### src/rtl/spi_mem_pkg.sv
// Shared constants and state encoding for the SPI memory controller.
package spi_mem_pkg;

    localparam logic [7:0] CMD_READ  = 8'h03;
    localparam logic [7:0] CMD_WRITE = 8'h02;
    localparam logic [7:0] CMD_WRMR  = 8'h01;
    localparam logic [7:0] MODE_BYTE = 8'h00;

    localparam int BYTE_W    = 8;
    localparam int BIT_CNT_W = 8;
    localparam int DIV_CNT_W = 8;

    typedef enum logic [2:0] {IDLE, INIT, CMD, ADDR, DATA, DONE} state_t;

endpackage

### src/rtl/spi_mem_ctrl_sck_gen.sv
// SCK divider: CLK_DIV cycles low then CLK_DIV cycles high while enabled.
// rise_tick/fall_tick flag the clk edge on which SCK will toggle.
module spi_sck_gen
    import spi_mem_pkg::*;
#(
    parameter int CLK_DIV = 2
) (
    input  logic clk,
    input  logic rst,
    input  logic en,
    output logic sck,
    output logic fall_tick,
    output logic rise_tick
);

    logic [DIV_CNT_W-1:0] div_cnt;
    logic                 phase_end;

    assign phase_end = en && (div_cnt == DIV_CNT_W'(CLK_DIV - 1));
    assign rise_tick = phase_end && !sck;
    assign fall_tick = phase_end && sck;

    // Dropping en parks SCK low and rewinds the phase so every frame starts clean.
    always_ff @(posedge clk) begin
        if (rst || !en) begin
            div_cnt <= '0;
            sck     <= 1'b0;
        end else if (phase_end) begin
            div_cnt <= '0;
            sck     <= ~sck;
        end else begin
            div_cnt <= div_cnt + DIV_CNT_W'(1);
        end
    end

endmodule

### src/rtl/spi_mem_ctrl.sv
// 23LC-style SPI master: opcode, address, data byte in mode 0 per CPU request.
// Optional SPI_MEM_MODE_INIT_EN issues a WRMR (byte mode) frame after reset.
module spi_mem_ctrl
    import spi_mem_pkg::*;
#(
    parameter int CLK_DIV = 2,
    parameter int ADDR_W  = 16
) (
    input  logic              clk,
    input  logic              rst,
    input  logic              req_valid,
    output logic              req_ready,
    input  logic              req_we,
    input  logic [ADDR_W-1:0] req_addr,
    input  logic [7:0]        req_wdata,
    output logic              rsp_valid,
    output logic [7:0]        rsp_rdata,
    output logic              busy,
    output logic              spi_cs_n,
    output logic              spi_sck,
    output logic              spi_mosi,
    input  logic              spi_miso
);

    localparam int TX_W = 2 * BYTE_W + ADDR_W;

    if (CLK_DIV < 1 || CLK_DIV > 255) begin : g_bad_clk_div
        $error("spi_mem_ctrl: CLK_DIV must be in 1..255");
    end

    state_t               state;
    logic [TX_W-1:0]      tx_sr;
    logic [BYTE_W-1:0]    rx_sr;
    logic [BIT_CNT_W-1:0] bit_cnt;
    logic                 we_q;
    logic                 init_q;
    logic                 phase_last;
    logic                 sck_en;
    logic                 fall_tick;
    logic                 rise_tick;

    assign busy   = ~req_ready;
    assign sck_en = (state == CMD) || (state == ADDR) || (state == DATA);

    spi_sck_gen #(.CLK_DIV(CLK_DIV)) u_sck_gen (
        .clk       (clk),
        .rst       (rst),
        .en        (sck_en),
        .sck       (spi_sck),
        .fall_tick (fall_tick),
        .rise_tick (rise_tick)
    );

    always_comb begin
        phase_last = 1'b0;
        case (state)
            CMD, DATA: phase_last = (bit_cnt == BIT_CNT_W'(BYTE_W - 1));
            ADDR:      phase_last = (bit_cnt == BIT_CNT_W'(ADDR_W - 1));
            default:   phase_last = 1'b0;
        endcase
    end

    // tx_sr is loaded pre-shifted: the first MOSI bit goes out with the load,
    // every falling-SCK edge presents the next one.
    always_ff @(posedge clk) begin
        if (rst) begin
`ifdef SPI_MEM_MODE_INIT_EN
            state     <= INIT;
            req_ready <= 1'b0;
`else
            state     <= IDLE;
            req_ready <= 1'b1;
`endif
            spi_cs_n  <= 1'b1;
            spi_mosi  <= 1'b0;
            rsp_valid <= 1'b0;
            rsp_rdata <= 8'h00;
            tx_sr     <= '0;
            rx_sr     <= '0;
            bit_cnt   <= '0;
            we_q      <= 1'b0;
            init_q    <= 1'b0;
        end else begin
            rsp_valid <= 1'b0;
            case (state)
`ifdef SPI_MEM_MODE_INIT_EN
                INIT: begin
                    tx_sr    <= {CMD_WRMR[6:0], MODE_BYTE, {ADDR_W{1'b0}}, 1'b0};
                    spi_mosi <= CMD_WRMR[7];
                    spi_cs_n <= 1'b0;
                    we_q     <= 1'b1;
                    init_q   <= 1'b1;
                    bit_cnt  <= '0;
                    state    <= CMD;
                end
`endif
                IDLE: begin
                    if (req_valid) begin
                        tx_sr     <= {(req_we ? CMD_WRITE[6:0] : CMD_READ[6:0]), req_addr,
                                      (req_we ? req_wdata : 8'h00), 1'b0};
                        spi_mosi  <= req_we ? CMD_WRITE[7] : CMD_READ[7];
                        spi_cs_n  <= 1'b0;
                        we_q      <= req_we;
                        req_ready <= 1'b0;
                        bit_cnt   <= '0;
                        state     <= CMD;
                    end
                end
                CMD, ADDR, DATA: begin
                    if (rise_tick && state == DATA)
                        rx_sr <= {rx_sr[BYTE_W-2:0], spi_miso};
                    if (fall_tick) begin
                        spi_mosi <= tx_sr[TX_W-1];
                        tx_sr    <= tx_sr << 1;
                        bit_cnt  <= bit_cnt + BIT_CNT_W'(1);
                        if (phase_last) begin
                            bit_cnt <= '0;
                            case (state)
                                CMD:     state <= init_q ? DATA : ADDR;
                                ADDR:    state <= DATA;
                                default: begin
                                    state     <= DONE;
                                    spi_cs_n  <= 1'b1;
                                    spi_mosi  <= 1'b0;
                                    rsp_valid <= ~init_q;
                                    if (!we_q)
                                        rsp_rdata <= rx_sr;
                                end
                            endcase
                        end
                    end
                end
                DONE: begin
                    req_ready <= 1'b1;
                    init_q    <= 1'b0;
                    state     <= IDLE;
                end
                default: state <= IDLE;
            endcase
        end
    end

endmodule

### config.mk
export PLATFORM = ihp-sg13g2
export DESIGN_NAME = spi_mem_ctrl
export DESIGN_NICKNAME = d
export VERILOG_FILES = /design/src/rtl/spi_mem_pkg.sv /design/src/rtl/spi_mem_ctrl_sck_gen.sv /design/src/rtl/spi_mem_ctrl.sv
export SDC_FILE = /design/constraint.sdc
export NUM_CORES = 1
export LEC_CHECK = 0
export ABC_AREA = 1
export BUFFER_PORTS_ARGS = -buffer_cell sg13g2_buf_4
export CORE_ASPECT_RATIO = 0.9
export CORE_UTILIZATION = 50
export DETAILED_ROUTE_END_ITERATION = 10
export GPL_TIMING_DRIVEN = 0
export PLACE_DENSITY = 0.73
export SLEW_MARGIN = 40
export SYNTH_ARGS = -nofsm -noshare
export SYNTH_HDL_FRONTEND = slang
export SYNTH_SLANG_ARGS = --single-unit
### constraint.sdc
create_clock -name clk -period 1.24 [get_ports clk]
set_input_delay 0.124 -clock clk [delete_from_list [all_inputs] [get_ports clk]]
set_output_delay 0.124 -clock clk [all_outputs]
set_load 0.02 [all_outputs]
* Word level (Yosys, flattened, before mapping)
Cells that the tools add are included.
** Word-level totals
- Register bits :: 73
- Latch bits :: 0
- RAM bits :: 0
- Bits in read-only memories :: 0
- Input bits :: 29
- Output and inout bits :: 14
- Word-level logic and storage cells :: 81
- Memories :: 0
** Operators by class
- Add/subtract/negate cells :: 2
- Multipliers :: 0
- Div/mod/pow operators :: 0
- Order comparisons :: 0
- Equal/unequal tests :: 11
- Shift operators :: 0
- Multiplexer cells :: 25
- Bitwise logic cells :: 7
- Reductions and logical operators :: 24
** Operator list (number)
- $mux 32 :: 2
- $pmux 32 s2 :: 1
- $mux 8 :: 4
- $add 8x1->8 const B :: 2
- $pmux 8 s2 :: 1
- $pmux 3 s2 :: 2
- $reduce_and 5->1 :: 2
- $mux 3 :: 3
- $eq 8x1->1 const B :: 1
- $eq 8x3->1 const B :: 1
- $eq 8x4->1 const B :: 1
- $mux 1 :: 8
- $ne 2x2->1 const B :: 4
- $pmux 1 s2 :: 4
- $not 1->1 :: 7
- $eq 3x2->1 const B :: 2
- $eq 3x3->1 const B :: 2
- $reduce_and 2->1 :: 3
- $reduce_and 3->1 :: 2
- $reduce_or 2->1 :: 3
- $reduce_or 6->1 :: 1
- $logic_and 1x1->1 :: 4
- $reduce_bool 2->1 :: 2
- $logic_not 3->1 :: 1
- other kinds (3) :: 6

* Logic depth before layout (Yosys ltp)
Gate-level depths: netlist (run 1).
- Word-level depth :: 7
- Mapped depth :: 13
- Gate-level depth less buffers :: 12

* Cells and area by module
Synthesis (run 1) repeated with hierarchy kept, for this count alone.
** Second synthesis, totals
- Cells, all modules :: 415
- Area total of the unflattened synthesis :: 6458.8 um^2
** By module, submodules not included
- spi_mem_ctrl :: instances 1, cells an instance 361, area each 5655.0 um^2, seq. area each 3086.3 um^2
- spi_sck_gen :: instances 1, cells an instance 54, area each 803.8 um^2, seq. area each 440.9 um^2

* Worst setup path after synthesis (run 1)
Ideal clock, no wire load.
- Kind :: register to register
- Start :: reg u_sck_gen.div_cnt[0]
- End :: reg rsp_rdata[0]
- Setup time :: 0.119 ns
- Arrival time :: 1.100 ns
- Required time :: 1.121 ns
- Setup slack :: 0.020 ns
- Stages on the path, launching flop included :: 12
- Buffers on the path :: 2
- Clock period less this slack :: 1.220 ns
- Cell sequence :: dfrbpq_1 > inv_2 > nor2_2 > nand2_1 > nor2_1 > nor2b_2 > buf_8 > nor2b_2 > buf_8 > nand2_2 > nand2b_1 > nor2b_2
** On the way
- Word-level cells in the longest chain between the ends :: 4
** Ends and longest elaborated chain
- start: declaration :: line spi_mem_ctrl_sck_gen.sv:16 : logic [DIV_CNT_W-1:0] div_cnt;
- start signal: assignment :: line spi_mem_ctrl_sck_gen.sv:32 : div_cnt <= div_cnt + DIV_CNT_W'(1);
- $eq 8x1->1 :: line spi_mem_ctrl_sck_gen.sv:19 : assign phase_end = en && (div_cnt == DIV_CNT_W'(CLK_DIV - 1));
- $logic_and 1x1->1 :: line spi_mem_ctrl_sck_gen.sv:19
- $logic_and 1x1->1 :: line spi_mem_ctrl_sck_gen.sv:21 : assign fall_tick = phase_end && sck;
- $reduce_and 5->1 (no line)
- end signal: assignment :: line spi_mem_ctrl.sv:127 : rsp_rdata <= rx_sr;
- end: declaration :: line spi_mem_ctrl.sv:17 : output logic [7:0] rsp_rdata,
No other way between the ends.
A chain may end at the register's enable or synchronous reset.

* Worst setup path after layout (run 1)
- Start :: reg state[2]
- End :: reg tx_sr[7]
** On the way
- Word-level cells in the longest chain between the ends :: 7
- Elaborated cells between the ends (all ways) :: 14
- Classes of those cells :: eq/ne (5); mux (1); reduce/logical (8)
** Ends and longest elaborated chain
- start: declaration :: line spi_mem_ctrl.sv:31 : state_t state;
- start signal: assignment :: line spi_mem_ctrl.sv:119 : CMD: state <= init_q ? DATA : ADDR;
- $eq 3x2->1 :: line spi_mem_ctrl.sv:43, spi_mem_ctrl.sv:85
- $logic_or 1x1->1 (2 in series) :: line spi_mem_ctrl.sv:43 : assign sck_en = (state == CMD) || (state == ADDR) || (state == DATA);
- $logic_and 1x1->1 :: line spi_mem_ctrl_sck_gen.sv:19
- $logic_and 1x1->1 :: line spi_mem_ctrl_sck_gen.sv:21
- $ne 2x2->1 (no line)
- $reduce_and 3->1 (no line)
- end signal: assignment :: line spi_mem_ctrl.sv:99 : tx_sr <= {(req_we ? CMD_WRITE[6:0] : CMD_READ[6:0]), req_addr,
- end signal: assignment :: line spi_mem_ctrl.sv:114 : tx_sr <= tx_sr << 1;
- end: declaration :: line spi_mem_ctrl.sv:32 : logic [TX_W-1:0] tx_sr;
Parallel ways exist; a longest one is shown, timed or not.

==> results of run 1 <==
what timing repair did:
action / CTS / global route
hold endpoints to repair: 2 / 0
setup endpoints to repair: 58 / 69
gates resized for setup: 122 / 43
setup buffers: 33 / 18
pin swaps: 39 / 41
hold buffers: 3 / 0
state kept, by name, summed over array words and instances (netlist names):
name               flops
tx_sr                 31
bit_cnt                8
rsp_rdata              8
rx_sr                  8
u_sck_gen.div_cnt      8
state                  3
req_ready              1
rsp_valid              1
spi_cs_n               1
spi_mosi               1
u_sck_gen.sck          1
we_q                   1
cell families after synthesis:
| logic type | Yosys count |
|---|---|
| AND/OR/NAND/NOR | 229 |
| flip-flops | 72 |
| XOR/XNOR | 2 |
| AO/OA/AOI/OAI | 84 |
| other | 1 |
| buffers and inverters | 56 |
area by class of cell:
class                      count  area, sq um  area share, %
timing repair buffer         109         1590           16.0
multi-input combinational    315         3230           32.6
clock buffer                  17          392           3.96
sequential                    72         3540           35.8
inverter                      34          201           2.03
buffer                        19          385           3.88
clock inverter                 8         43.5          0.440
tie                           72          523           5.28
routing by layer:
layer / track usage (%) / vias to the layer above
Metal4: 0.382 / 2
Metal3: 12.7 / 92
Metal2: 21.1 / 1572
Metal5: 0 / -
Metal1: - / 1814
power by group:
group	switching, mW	total [mW]	internal, mW
Sequential	0.167	3.87	3.70
Clock	0.652	1.64	0.991
Combinational	2.33	5.58	3.25
final timing paths:
kind | cells after the start | slack, ns | end
max | 13 | -0.07 | tx_sr[7]
max reg2reg | 13 | -0.07 | tx_sr[7]
min | 4 | 0.09 | tx_sr[5]
min reg2reg | 2 | 0.29 | bit_cnt[2]
worst reg2reg max path, stage delays in order (launching register included):
cell and delay [ns]:
dfrbpq_2 0.21, inv_4 0.04, nand2_2 0.05, nand2_2 0.10, buf_2 0.11, inv_2 0.07
nor2_2 0.06, nor2_2 0.08, nand2_2 0.10, buf_16 0.11, buf_16 0.08, buf_16 0.08
nand2_2 0.04, a21oi_2 0.06
Yosys cell counts:
library cell / n
nand2b_2: 20
nor3_1: 11
buf_8: 6
tiehi: 1
a21oi_1: 64
nand2b_1: 14
nand2_1: 84
nor2b_1: 32
nor4_2: 1
buf_4: 1
nor2_2: 5
inv_1: 31
inv_2: 3
nor3_2: 2
and2_1: 1
dfrbpq_1: 72
nor2b_2: 3
xnor2_1: 2
a22oi_1: 8
buf_1: 12
nand3_1: 14
nand2_2: 6
nor2_1: 36
o21ai_1: 12
buf_2: 3
through the flow:
step / setup TNS (ns) / cells / instance area, sq um
3_3_place_gp: -6.72 / 556 / 7940
6_report: -1.76 / 646 / 9900
2_1_floorplan: 0 / 515 / 7340
5_1_grt: -6.53 / 646 / 9900
3_5_place_dp: -20.05 / 577 / 8090
4_1_cts: -2.63 / 635 / 9650
==> key figures, run 1 <==
Routing
  • Via count: 3480
  • DRC viols: 0
  • Max Used Layer: Metal5
  • DRT Pass-1 Iters: 4
  • WL Metal4: 723 um
  • Final ANT Viol Nets: 0
  • Routed WL: 14400 um
  • DRT Metal2 WL: 7770 um
  • Iteration-0 DRC count of the detailed router: 244
  • WL per Instance: 22.3 um
  • Vias per cell: 5.39
  • Metal3 routed WL: 5890 um

GRT
  • Initial antenna violation count: 0
  • Gr ovfl total: 0
  • Vias in the first global route: 3576
  • First-pass GRT wire length: 22100 um
  • Largest net degree at the start of global routing: 17
  • Overall Global Routing Usage: 8.35%

Logic synthesis
  • Number of synthesis warnings: 1
  • Post-synthesis compound-gate area fraction: 11.4%
  • Largest area contributor in the netlist: dfrbpq_1
  • Simple-gate portion of the synthesized area: 29.7%
  • Syn_area_per_cell: 15.4 sq um
  • Netlist cell types: 25
  • Synth Cell Area: 6830 sq um
  • Largest family of logic cells by synthesized area: simple AND/OR/NAND/NOR gates
  • Post-synthesis mux area share: 0%
  • Synth top area cells: dfrbpq_1, nand2_1, a21oi_1
  • Syn Inst Count: 444
  • Seq cells post-synth: 72
  • Sequential fraction of the synthesis area: 51.7%
  • Xor-xnor portion of the synthesized cell area: 0.425%
  • Share of the synthesized area in the top cell type: 51.7%

Layout
  • Fillers: 532
  • Synthesis-to-finish area growth: 45.1%
  • ANT cells: 0
  • Commonest non-fill, non-tap cell in the layout: tiehi
  • Layout cell share with drive strength beyond 1: 36.1%
  • Most frequent cells in the layout: tiehi, dfrbpq_1, buf_1
  • Net count, final: 669
  • Final core occ: 76.2%

Setup path
  • Slowest library cell on the worst path: dfrbpq_2
  • Startpoint Class: register
  • Critical path startpoint: state[2]
  • Most common cell on crit path: nand2_2
  • CP cell instances: inv_4 > nand2_2 > nand2_2 > buf_2 > inv_2 > nor2_2 > nor2_2 > nand2_2 > buf_16 > buf_16 > buf_16 > nand2_2 > a21oi_2
  • Max stage delay on crit path: 0.21 ns
  • Bufs and invs on worst path: 6
  • Worst Setup End Kind: register
  • CP delay by family, top: buffers and inverters
  • WP data required: 1.44 ns
  • RR Startpoint: state[2]
  • Max FO, Critical Path: 8
  • WS Path Type: reg -> reg
  • Crit path arrival time: 1.51 ns

Placement
  • GP Congestion: 0.501
  • PortBufs: 41
  • Pre-CTS setup slack: -0.476 ns
  • Dpl hpwl: 9350 um

Pwr
  • Power per cell area: 1120 nW/um^2
  • VDD IR max: 25.4 mV
  • Leakage: 281 nW
  • Total power draw: 11.1 mW

CTS
  • Max Buffers Root-to-Sink: 2
  • CTS Buf Count: 17
  • CTS tree: built
  • CTS Sinks: 72
  • H-tree depth: 4
  • Clock slew at reported path FFs: 0.03 ns
  • Clk Latency, worst-skew pair: 0.33 ns
  • CTS Root Cell: buf_4

Timing
  • Max-fanout violation count: 1
  • RSZ-0062 raised after global routing: yes
  • Hold Fails Final Rpt: 0
  • Worst Hold Slack: 0.0884 ns
  • Slew margin rel.: 88.9%
  • Maximum clock rate: 763 MHz
  • Final min period: 1.31 ns
  • Setup WS post-layout: -0.0712 ns
  • Final period util: 106%
  • Least-Margin Pin Slew: 0.278 ns
  • Fin. max-slew vios: 0
  • Final setup fails: 38
  • Worst Clk Skew: 0.00437 ns

Run status
  • Failing checks: fanout limit, setup timing
  • Status: finished with violations

Floorplanning
  • Initial Utilization: 52.5%
  • Tapcells: 0
  • Core Region: 13000 sq um
  • Die area: 23100 sq um
  • Die Span Y: 146 um
  • Die Span X: 158 um
  • I/O pin count: 43
  • Rows: 28

Run
  • Max cap viols: 0

Min path
  • HP Class: in -> reg
  • Hold path start: req_wdata[4]
(Power assumes the default switching activity.)
==> run 2: changes to the inputs <==
Settings changed: REMOVE_ABC_BUFFERS from default to 1.
==> run 2 against run 1 <==
The run still ends with fanout limit, setup timing unresolved. Final cell count is 0.15% lower. Count of clock-buffer cells in the layout stayed put. Sequential power hardly changed. Die area stayed put. Wire length is 2.1% lower. Utilization is 1.1 points lower. Combinational power is 6.1% lower. Clock skew hardly changed. Register-to-register slack worse by 0.19 ns. Critical path type unchanged. Highest routed layer unchanged.
==> key figures, run 2 (synthesis gave the netlist of run 1 again) <==
Pwr
  • VDD IR max: 13.9 mV (-45%)
  • NetSw: 3.06 mW (-3.0%)
  • Clock network power share: 15.3% (+0.5 points)
  • Internal power: 7.70 mW (-2.9%)
  • Leakage: 287 nW (+2.2%)
  • Power per cell area: 1100 nW/um^2 (-1.6%)
  • Total power draw: 10.8 mW (-3.0%)
  • Net Sw Frac: 28.4% (about the same)
  • Gate power share: 48.7% (-1.6 points)
  • Sequential Power Share: 36.0% (+1.1 points)

Layout
  • Multi-input logic area: 3200 sq um (-0.96%)
  • Synthesis-to-finish area growth: 43.0%
  • Net count, final: 668 (-0.15%)
  • Largest Register: tx_sr
  • Largest register FFs: 31 (unchanged)
  • Most frequent cells in the layout: tiehi, dfrbpq_1, nand2_1
  • ANT cells: 0 (unchanged)
  • Commonest non-fill, non-tap cell in the layout: tiehi
  • FF/Latch Area: 3530 sq um (-0.26%)
  • Layout cell share with drive strength beyond 1: 34.0% (-2.1 points)
  • Fillers: 529 (-0.56%)

Setup path
  • CP delay by family, top: simple AND/OR/NAND/NOR gates
  • Slowest library cell on the worst path: dfrbpq_2
  • WS Path Type: reg -> reg
  • Crit path arrival time: 1.70 ns (+0.19 ns)
  • Max stage delay on crit path: 0.20 ns (about the same)
  • Max FO, Critical Path: 8 (unchanged)
  • Most common cell on crit path: nand2_2
  • Startpoint Class: register
  • CP cell instances: nor2_2 > nand2_2 > nand2_2 > buf_8 > nand2_2 > nor2b_2 > buf_1 > nor2_2 > nor3_2 > buf_8 > buf_16 > buf_16 > nand2b_1 > a21oi_2
  • Worst Setup End Kind: register
  • Bufs and invs on worst path: 5 (-1)
  • WP data required: 1.44 ns (about the same)

Floorplanning
  • Die Span X: 158 um (unchanged)
  • I/O pin count: 43 (unchanged)
  • Core Region: 13000 sq um (unchanged)
  • Initial Utilization: 52.5% (unchanged)
  • Die Span Y: 146 um (unchanged)
  • Die area: 23100 sq um (unchanged)
  • Rows: 28 (unchanged)
  • Tapcells: 0 (unchanged)

Routing
  • WL per Instance: 21.9 um (-1.9%)
  • DRT Pass-1 Iters: 4 (unchanged)
  • Routed WL: 14100 um (-2.1%)
  • Final ANT Viol Nets: 0 (unchanged)
  • DRC viols: 0 (unchanged)
  • Vias per cell: 5.32 (-1.3%)
  • Iteration-0 DRC count of the detailed router: 178 (-27%)
  • Via count: 3429 (-1.5%)

Timing
  • Least-Margin Pin Slew: 0.273 ns (-0.00525 ns)
  • Maximum clock rate: 668 MHz (-12%)
  • Slew margin rel.: 89.1% (+0.21 points)
  • Hold Fails Final Rpt: 0 (unchanged)
  • Final period util: 121% (+15 points)
  • Final setup fails: 53 (+39%)
  • Final min period: 1.50 ns (+0.187 ns)
  • RSZ-0062 raised after global routing: yes
  • Worst Clk Skew: 0.00432 ns (-0.0000481 ns)
  • Setup WS post-layout: -0.258 ns (-0.187 ns)
  • Max-fanout violation count: 1 (unchanged)
  • Fin. max-slew vios: 0 (unchanged)

CTS
  • CTS Buf Count: 17 (unchanged)
  • CTS Sinks: 72 (unchanged)
  • Clk Latency, worst-skew pair: 0.34 ns (about the same)
  • H-tree depth: 4 (unchanged)
  • Max Buffers Root-to-Sink: 2 (unchanged)
  • CTS Root Cell: buf_4
  • Clock slew at reported path FFs: 0.03 ns (about the same)
  • CTS tree: built

Placement
  • Dpl hpwl: 9000 um (-3.7%)
  • GP Congestion: 0.485 (-3.2%)
  • Pre-CTS setup slack: -0.727 ns (-0.251 ns)
  • PortBufs: 42 (+2.4%)

Run status
  • Failing checks: fanout limit, setup timing
  • Status: finished with violations

GRT
  • Gr ovfl total: 0 (unchanged)
  • Overall Global Routing Usage: 8.09% (-0.26 points)
  • Initial antenna violation count: 0 (unchanged)
  • First-pass GRT wire length: 21500 um (-3.0%)
  • Largest net degree at the start of global routing: 17 (unchanged)
  • Vias in the first global route: 3540 (-1.0%)

Min path
  • HP Class: in -> reg

Run
  • Max cap viols: 0 (unchanged)
run 2: changes by cell type in the layout (fill, tap and decap cells not counted), moves of 4 or more:
cell      change
nor2_1        +4
dfrbpq_2      -5
nand2_2       -8
nor2_2        -4
nor2b_2       +4
nand2_1       +8
nor2b_1       -4
dfrbpq_1      +5
run 2: repair_timing:
item,CTS,global route
hold buffers,3,0
resized for setup,114,51
endpoints found under the setup margin,61,63
setup buffers,34,19
endpoints found under the hold margin,3,0
pin swaps,38,23
run 2: worst min-delay path, delay by kind of cell:
kind	cells	cell delay [ns]
AO/OA/AOI/OAI	2	0.11
buffers and inverters	1	0.06
AND/OR/NAND/NOR	1	0.08
run 2: per-layer routing:
layer	vias up	GRT usage (%)	share of wire [%]	wire [um]
Metal1	1807	-	-	-
Metal2	1514	21.4	59	8280
Metal3	104	11.8	37	5230
Metal4	4	0	4.1	577
Metal5	-	0	0.13	19
run 2: path summary, 6_finish.rpt:
| check | startpoint | endpoint | slack (ns) | cells after the start |
|---|---|---|---|---|
| hold reg to reg | u_sck_gen.div_cnt[0] | u_sck_gen.div_cnt[0] | 0.28 | 1 |
| setup / recovery | state[1] | tx_sr[6] | -0.26 | 14 |
| hold / removal | req_wdata[4] | tx_sr[5] | 0.07 | 4 |
| setup reg to reg | state[1] | tx_sr[6] | -0.26 | 14 |
run 2: final cells by class:
class,instances,share of cell area (%)
inverter,34,2.03
tie,72,5.35
timing repair buffer,127,19.2
sequential,72,36.2
multi-input combinational,315,32.8
clock inverter,8,0.446
clock buffer,17,4.01
run 2: power by group through the flow:
stage | logic, mW | clock network [mW] | registers, mW
2_1_floorplan | 1.56 | 0 | 3.84
3_3_place_gp | 1.84 | 0 | 3.82
3_5_place_dp | 2.37 | 0 | 3.88
4_1_cts | 4.52 | 1.67 | 3.86
5_1_grt | 5.54 | 1.78 | 3.90
6_report | 5.24 | 1.65 | 3.87
run 2: through the flow:
stage	area, sq um	cells	utilization (%)	hold WS [ns]	TNS (ns)
floorplan	7070	493	-	0.177	-29.02
global placement	7680	535	59.1	0.270	-62.42
detailed placement	7940	571	61.1	0.286	-26.84
CTS	9420	631	72.4	0.0470	-3.14
global route	9770	645	75.1	0.0426	-12.70
finish	9770	645	75.1	0.0650	-8.08
==> run 3: changes to the inputs <==
Settings changed: ABC_AREA 1 to 0, CTS_CLUSTER_DIAMETER from default to 80, PLACE_DENSITY 0.73 to 0.74.
==> run 3 against run 2 <==
The flow still finishes with violations (fanout limit, setup timing). Largest power group is now registers. Via count decreased by 5.2%. Clock skew up 0.0024 ns. Design area shrank 4.9%. Critical path type unchanged. Die area fell by 3.1%. Wire length decreased by 4.5%.
==> key figures, run 3 <==
Run status
  • Status: finished with violations
  • Failing checks: fanout limit, setup timing

Placement
  • Dpl hpwl: 8840 um (-1.8%)
  • Post-DP Area: 7730 sq um (-2.7%)
  • Dpl cells: 502 (-12%)
  • PortBufs: 42 (unchanged)
  • Pre-CTS setup slack: -0.412 ns (+0.316 ns)
  • GP Congestion: 0.500 (+3.0%)

Layout
  • Largest Register: tx_sr
  • Fin area: 9290 sq um (-4.9%)
  • Most frequent cells in the layout: tiehi, dfrbpq_1, buf_4
  • Final instance count without filler cells: 583 (-9.6%)
  • Net count, final: 606 (-9.3%)
  • Fillers: 544 (+2.8%)
  • Final core occ: 73.1% (-2.0 points)
  • ANT cells: 0 (unchanged)
  • Layout cell share with drive strength beyond 1: 26.4% (-7.5 points)
  • Largest register FFs: 31 (unchanged)
  • Commonest non-fill, non-tap cell in the layout: tiehi
  • Synthesis-to-finish area growth: 41.7%

Routing
  • Final ANT Viol Nets: 0 (unchanged)
  • DRC viols: 0 (unchanged)
  • Iteration-0 DRC count of the detailed router: 141 (-21%)
  • WL per Instance: 23.1 um (+5.7%)
  • Via count: 3252 (-5.2%)
  • DRT Pass-1 Iters: 6 (+2)
  • Vias per cell: 5.58 (+4.9%)
  • Routed WL: 13500 um (-4.5%)

GRT
  • Overall Global Routing Usage: 8.16% (+0.066 points)
  • Vias in the first global route: 3331 (-5.9%)
  • Initial antenna violation count: 0 (unchanged)
  • First-pass GRT wire length: 20700 um (-3.7%)
  • Largest net degree at the start of global routing: 17 (unchanged)
  • Gr ovfl total: 0 (unchanged)

Logic synthesis
  • Seq cells post-synth: 72 (unchanged)
  • Netlist cell types: 33 (+32%)
  • Post-synth top cells: dfrbpq_1, nand2_1, a21oi_1, a22oi_1, o21ai_1
  • Largest family of logic cells by synthesized area: simple AND/OR/NAND/NOR gates
  • Synth top area cells: dfrbpq_1, nand2_1, mux2_1
  • Syn_area_per_cell: 17.3 sq um (+13%)
  • Syn Inst Count: 378 (-15%)
  • Share of the synthesized area in the top cell type: 53.8% (+2.2 points)
  • Sequential fraction of the synthesis area: 53.8% (+2.2 points)
  • Post-synthesis mux area share: 6.37% (+6.4 points)
  • Synth Cell Area: 6550 sq um (-4.0%)
  • Post-synthesis compound-gate area fraction: 14.7% (+3.3 points)
  • Count leader, synth: dfrbpq_1
  • Synth Flop Type: dfrbpq_1
  • Xor-xnor portion of the synthesized cell area: 2.66% (+2.2 points)
  • Simple-gate portion of the synthesized area: 18.6% (-11 points)
  • Number of synthesis warnings: 1 (unchanged)
  • Largest area contributor in the netlist: dfrbpq_1

Floorplanning
  • Rows: 28 (unchanged)
  • Die Span Y: 144 um (-1.5%)
  • Tapcells: 0 (unchanged)
  • Die Span X: 156 um (-1.6%)
  • Core Region: 12700 sq um (-2.3%)
  • I/O pin count: 43 (unchanged)
  • Initial Utilization: 51.6% (-0.90 points)
  • Die area: 22400 sq um (-3.1%)

CTS
  • Clock slew at reported path FFs: 0.03 ns (about the same)
  • CTS tree: built
  • CTS Buf Count: 17 (unchanged)
  • Clk Latency, worst-skew pair: 0.34 ns (about the same)
  • CTS Sinks: 72 (unchanged)
  • Max Buffers Root-to-Sink: 2 (unchanged)
  • CTS Root Cell: buf_4
  • H-tree depth: 4 (unchanged)

Timing
  • Maximum clock rate: 715 MHz (+7.0%)
  • RSZ-0062 raised after global routing: yes
  • Slew margin rel.: 89.0% (-0.14 points)
  • Worst Clk Skew: 0.00669 ns (+0.00237 ns)
  • Hold Fails Final Rpt: 0 (unchanged)
  • Final min period: 1.40 ns (-0.0984 ns)
  • Least-Margin Pin Slew: 0.276 ns (+0.00362 ns)
  • Max-fanout violation count: 1 (unchanged)
  • Fin. max-slew vios: 0 (unchanged)
  • Final period util: 113% (-7.9 points)
  • Setup WS post-layout: -0.159 ns (+0.0984 ns)
  • Worst Hold Slack: 0.0227 ns (-0.0423 ns)
  • Final setup fails: 54 (+1.9%)

Setup path
  • WP data required: 1.45 ns (about the same)
  • Crit path arrival time: 1.61 ns (-0.09 ns)
  • Worst Setup End Kind: register
  • Max FO, Critical Path: 8 (unchanged)
  • Startpoint Class: register
  • WS Path Type: reg -> reg

Pwr
  • VDD IR max: 8.37 mV (-40%)
  • Power per cell area: 571 nW/um^2 (-48%)
  • Leakage: 285 nW (-0.87%)

Run
  • Max cap viols: 0 (unchanged)

Min path
  • HP Class: in -> reg
-- run 3: metal layers --
layer / vias to the layer above / track usage [%] / wire length [um]
Metal5: - / 0 / 7
Metal4: 2 / 0.168 / 391
Metal3: 70 / 12.1 / 5420
Metal2: 1465 / 21.6 / 7660
Metal1: 1715 / - / -
-- run 3: worst paths after layout --
check | from | end | slack [ns] | depth (start not counted)
max | u_sck_gen.div_cnt[4] | bit_cnt[2] | -0.16 | 9
min | req_addr[8] | tx_sr[17] | 0.02 | 3
max reg2reg | u_sck_gen.div_cnt[4] | bit_cnt[2] | -0.16 | 9
min reg2reg | u_sck_gen.div_cnt[0] | u_sck_gen.div_cnt[0] | 0.29 | 1
-- run 3: logic make-up (layout without fill, tap and decap cells) --
family | Yosys count | after routing
AND/OR/NAND/NOR | 141 | 141
AO/OA/AOI/OAI | 97 | 97
flip-flops | 72 | 72
buffers and inverters | 32 | 166
multiplexers | 23 | 23
XOR/XNOR | 12 | 12
other | 1 | 72
-- run 3: cell type report --
cell class	instances	area [sq um]	share of cell area, %
tie	72	523	5.63
timing repair buffer	132	1780	19.1
multi-input combinational	273	2970	31.9
clock buffer	17	392	4.22
inverter	9	49.0	0.527
clock inverter	8	43.5	0.469
sequential	72	3540	38.1
-- run 3: metrics by stage --
stage | TNS, ns | total power, mW
final | -4.23 | 5.30
after global routing | -9.04 | 5.47
after CTS | -1.40 | 5.26
after detailed placement | -16.90 | 3.58
after global placement | -97.50 | 3.55
after floorplan | -56.43 | 3.43
-- run 3: power breakdown --
part           total (mW)  switching [mW]  internal, mW
clock                1.64           0.652         0.991
combinational       0.406           0.200         0.206
sequential           3.25          0.0330          3.22
total                5.30           0.885          4.42
-- run 3: critical path, cell delays in order, from the launching register on --
cell      delay [ns]
dfrbpq_2        0.19
nor4_2          0.17
nand4_1         0.17
buf_2           0.14
buf_4           0.08
buf_8           0.07
a21o_1          0.16
buf_8           0.10
or3_1           0.14
a21oi_2         0.06
-- run 3: what timing repair did --
| action | 4_1_cts | 5_1_grt |
|---|---|---|
| hold buffers | 6 | 10 |
| endpoints found under the hold margin | 6 | 10 |
| setup buffers | 27 | 19 |
| setup endpoints to repair | 68 | 64 |
| pin swaps | 26 | 23 |
| gates resized for setup | 75 | 35 |
